### src/rtl/pwm_capture.sv
// pwm_capture: measures the high time and the period of an asynchronous PWM
// line between consecutive rising edges and reports them with a one-cycle
// valid strobe. It flags a stuck line when no rising edge arrives before the
// period counter runs out.
module pwm_capture #(
  parameter int WIDTH = 8
) (
  input  logic             clk,
  input  logic             a_reset,
  input  logic             pwm_in,
  output logic [WIDTH-1:0] duty,
  output logic [WIDTH:0]   period,
  output logic             valid,
  output logic             stuck,
  output logic             level
);

  typedef enum logic {
    IDLE,
    MEASURE
  } state_t;

  localparam logic [WIDTH:0]   PERIOD_MAX = '1;
  localparam logic [WIDTH-1:0] HIGH_MAX   = '1;
  localparam logic [WIDTH:0]   PERIOD_ONE = {{WIDTH{1'b0}}, 1'b1};
  localparam logic [WIDTH-1:0] HIGH_ONE   = {{(WIDTH-1){1'b0}}, 1'b1};

  logic s1, s2, s3;
  logic rise;
  state_t state_q, state_d;
  logic [WIDTH:0]   period_cnt;
  logic [WIDTH-1:0] high_cnt;
  logic start, capture, timeout, count;

  // Two-flop synchronizer plus a history flop for rising-edge detection.
  always_ff @(posedge clk or negedge a_reset) begin
    if (!a_reset) begin
      s1 <= 1'b0;
      s2 <= 1'b0;
      s3 <= 1'b0;
    end else begin
      s1 <= pwm_in;
      s2 <= s1;
      s3 <= s2;
    end
  end

  assign rise  = s2 & ~s3;
  assign level = s2;

  // State register.
  always_ff @(posedge clk or negedge a_reset) begin
    if (!a_reset) begin
      state_q <= IDLE;
    end else begin
      state_q <= state_d;
    end
  end

  // Next state: the first rise starts measuring, a timeout falls back to idle.
  always_comb begin
    state_d = state_q;
    case (state_q)
      IDLE:    if (rise) state_d = MEASURE;
      MEASURE: if (!rise && period_cnt == PERIOD_MAX) state_d = IDLE;
      default: state_d = IDLE;
    endcase
  end

  // Decode per-cycle actions from the current state and the edge detector.
  always_comb begin
    start   = 1'b0;
    capture = 1'b0;
    timeout = 1'b0;
    count   = 1'b0;
    case (state_q)
      IDLE: begin
        start = rise;
      end
      MEASURE: begin
        if (rise) begin
          capture = 1'b1;
        end else if (period_cnt == PERIOD_MAX) begin
          timeout = 1'b1;
        end else begin
          count = 1'b1;
        end
      end
      default: begin
        start = 1'b0;
      end
    endcase
  end

  // Period and high-time counters; the edge cycle is the first cycle of a period.
  always_ff @(posedge clk or negedge a_reset) begin
    if (!a_reset) begin
      period_cnt <= '0;
      high_cnt   <= '0;
    end else if (start || capture) begin
      period_cnt <= PERIOD_ONE;
      high_cnt   <= HIGH_ONE;
    end else if (count) begin
      period_cnt <= period_cnt + PERIOD_ONE;
      if (s2 && high_cnt != HIGH_MAX) begin
        high_cnt <= high_cnt + HIGH_ONE;
      end
    end
  end

  // Result registers: publish on a completed period, report the line level on timeout.
  always_ff @(posedge clk or negedge a_reset) begin
    if (!a_reset) begin
      duty   <= '0;
      period <= '0;
      valid  <= 1'b0;
      stuck  <= 1'b0;
    end else begin
      valid <= capture;
      if (capture) begin
        duty   <= high_cnt;
        period <= period_cnt;
        stuck  <= 1'b0;
      end else if (timeout) begin
        duty   <= s2 ? HIGH_MAX : '0;
        period <= '0;
        stuck  <= 1'b1;
      end
    end
  end

endmodule

### config.mk
export PLATFORM = asap7
export DESIGN_NAME = pwm_capture
export DESIGN_NICKNAME = d
export VERILOG_FILES = /design/src/rtl/pwm_capture.sv
export SDC_FILE = /design/constraint.sdc
export NUM_CORES = 1
export LEC_CHECK = 0
export ABC_AREA = 1
export ABC_CLOCK_PERIOD_IN_PS = 337
export BUFFER_PORTS_ARGS = -buffer_cell BUFx3_ASAP7_75t_R
export CAP_MARGIN = 20
export CELL_PAD_IN_SITES_DETAIL_PLACEMENT = 1
export CELL_PAD_IN_SITES_GLOBAL_PLACEMENT = 2
export CORE_AREA = 1 1 9.6 9.8
export CORNER = BC
export DETAILED_ROUTE_END_ITERATION = 16
export DIE_AREA = 0 0 10.6 10.8
export PLACE_DENSITY_LB_ADDON = 0.1
export SETUP_SLACK_MARGIN = 10.0
export SLEW_MARGIN = 20
export SYNTH_ARGS = -nofsm -noshare
export SYNTH_HDL_FRONTEND = slang
export SYNTH_SLANG_ARGS = --single-unit
### constraint.sdc
# times in ps, capacitances in fF
create_clock -name clk -period 337 [get_ports clk]
set_input_delay 0 -clock clk [delete_from_list [all_inputs] [get_ports clk]]
set_output_delay 0 -clock clk [all_outputs]
set_load 5 [all_outputs]
==> flow_metrics.py <==
metrics = {
    "cts": {
        "clk_latency_ps": 40,
        "numCtsBuffers": 5,
        "cts_tree": "built",
        "clkTransAtPathRegs_ps": 29,
        "cts_setup_buffers": 0,
        "htreeDepth": 2,
        "cts_root_buf": "BUFx2",
        "numClockSinks": 40,
        "cts_buffer_depth": 2,
    },
    "cells_and_area": {
        "drive_above_1_share_pct": 24.5,
        "post-route-util_pct": 51.6,
        "diodes": 0,
        "area_growth_pct": 20.0,
        "layoutNonFillerInstCount": 350,
        "nNetsFinal": 288,
    },
    "placement": {
        "gp_congestion": 0.528,
        "io_buffers": 22,
        "dp_hpwl_um": 400,
        "dp_cells": 336,
        "pre_cts_ws_ps": 100,
    },
    "floorplanning": {
        "fp.dieH_um": 10.8,
        "die_width_um": 10.6,
        "dieArea_um2": 114,
        "start_util_pct": 43.0,
        "ioPinCount": 23,
        "coreArea_um2": 73.7,
        "row_count": 32,
    },
    "yosys": {
        "yosysMostFrequentCell": "DFFASRHQNx1",
        "ys_ff_latch": 40,
        "yosys.area.top_type_share_pct": 47.8,
        "syn_avg_cell_area_um2": 0.147,
        "ys.flop_type": "DFFASRHQNx1",
        "seq_area_frac_synth_pct": 47.8,
        "yosys-top-cells-count": "40 x DFFASRHQNx1, 36 x INVx1, 29 x NOR2x1, 21 x OAI21x1, 17 x AOI21x1",
        "yosys.area.top_type": "DFFASRHQNx1",
        "netlist_area_um2": 31.7,
        "synthArstFlopShare_pct": 100,
        "yosys-top-cells-area": "DFFASRHQNx1 48%, NOR2x1 8.0%, OAI21x1 7.7%",
        "synth_cell_types": 25,
        "ys_warn_count": 1,
        "synthCells": 216,
    },
    "timing": {
        "setup_ws_ps": 97.4,
        "slew_violations": 0,
        "max_slew_margin_pct": 58.0,
        "finalSetupViolCount": 0,
        "min_period_ps": 240,
        "worst_pin_slew_ps": 134,
        "finalHoldViolCount": 2,
        "max_freq_mhz": 4170,
        "fin_crit_sh_pct": 71.1,
        "fin_skew_ps": 4.14,
        "fin_setup_tns_ps": 0,
        "whs_ps": -1.99,
        "rsz0062_at_grt": "no",
    },
    "worst_setup_path": {
        "cp_num_buf_inv": 3,
        "crit_required_ps": 364,
        "crit_type": "reg2reg",
        "cpMaxStageDelayCell": "DFFASRHQNx1",
        "path_cells": "INVx2 -> NAND2x2 -> INVx2 -> NOR2x2 -> NOR2x2 -> INVx5 -> OAI21x1",
        "worstSetupStartpoint": "level",
        "worstSetupEndpointType": "flip-flop",
        "cp.arrival_ps": 267,
        "start_kind": "flip-flop",
        "cp_max_fo": 12,
        "critPathMaxStageDelay_ps": 54,
        "cpLargestDelayFamily": "simple AND/OR/NAND/NOR gates",
        "r2r-start": "level",
    },
    "route": {
        "dr.pass1.iters": 2,
        "wl_m2_um": 235,
        "finalWirelength_um": 534,
        "ant_nets": 0,
        "wl_per_cell_um": 1.53,
        "drc": 0,
        "dr_wl_m3_um": 252,
        "wl_m4_um": 30,
        "drt_iter0_drc": 35,
        "viasPerCell": 5.64,
        "num_vias": 1974,
    },
    "grt": {
        "grt_overflow_total": 0,
        "grt_pass1_vias": 1886,
        "grt_max_degree": 41,
        "grt_pass1_wl_um": 905,
        "track_usage_pct": 6.27,
    },
    "power_and_ir_drop": {
        "p_leak_uw": 0.0165,
        "ir_worst_vdd_mv": 2.40,
        "powerDensity_nw_per_um2": 12900,
    },
    "outcome": {
        "violations": "negative hold slack",
        "status": "finished with violations",
    },
    "min_path": {
        "hp-class": "in2async",
    },
    "job": {
        "maxCapViolCount": 0,
    },
}
## sequential cells by signal (all words and copies together), names as in the netlist
signal / cells
period: 9
s1: 1
state_q: 1
valid: 1
duty: 8
level: 1
s3: 1
stuck: 1
high_cnt: 8
period_cnt: 9
## metrics by stage
step                area, um2  power [uW]
finish                   38.1         491
global placement         36.8         386
detailed placement       36.8         387
floorplan                33.4         350
global route             38.1         510
CTS                      38.1         496
## area by class of cell
class,count,area (um2)
Timing Repair Buffer,29,2.45
Tap cell,64,1.87
Inverter,41,1.97
Tie cell,40,1.75
Fill cell,514,35.7
Clock inverter,1,0.0729
Sequential cell,40,15.2
Multi-Input combinational cell,128,14.1
Clock buffer,7,0.714
## routing by layer
| metal | vias up | part of all wire (%) | GRT usage (%) |
|---|---|---|---|
| M3 | 64 | 47 | 12.2 |
| M4 | 16 | 5.6 | 1.75 |
| M2 | 1113 | 44 | 14.8 |
| M1 | 781 | - | - |
| M6 | 0 | 0 | 0 |
| M5 | 0 | 2.8 | 1.93 |
| M7 | - | 0 | 0 |
## cell families (layout without fill, tap and decap cells)
family / count (synthesis) / count (layout) / synth area share, %
xor+xnor: 3 / 3 / 1.52
other cells: 1 / 40 / 0.138
flops: 40 / 40 / 47.8
compound gates: 65 / 65 / 23.9
simple gates: 60 / 60 / 19.0
buf+inv: 47 / 78 / 7.68
## path summary, 6_finish.rpt
kind | depth (start not counted) | slack, ps | to
min reg2reg | 1 | 32 | level
min in group clk | 5 | 4 | s1
min | 3 | -2 | period[5]
max | 7 | 97 | duty[3]
max reg2reg | 7 | 97 | duty[3]
max in group asynchronous | 3 | 306 | period[0]
## power breakdown
group	internal (uW)	switching (uW)	leakage [uW]
sequential	174	31.4	0.00443
combinational	70.6	107	0.0115
clock	48.5	60.5	0.000571
## worst reg2reg max path, stage by stage (launching register included)
cell	delay [ps]
DFFASRHQNx1	54
INVx2	18
NAND2x2	22
INVx2	34
NOR2x2	34
NOR2x2	37
INVx5	17
OAI21x1	12
## layout by cell type, fill, tap and decap left out, drive strengths merged
cell type / n
OAI21: 21
NOR2: 34
OAI22: 9
NAND3: 4
AND2: 5
AOI211: 1
DFFASRHQN: 40
NOR3: 1
AND3: 4
AOI21: 17
XOR2: 2
AO21: 6
OR2: 2
TIEHI: 40
BUF: 36
OA21: 11
NAND2: 10
XNOR2: 1
INV: 42
## repair_timing
action,in CTS,in global routing
hold endpoints to repair,41,0
resized for setup,0,0
hold buffers,6,0
No activity file was read; power rests on OpenSTA's default activity.
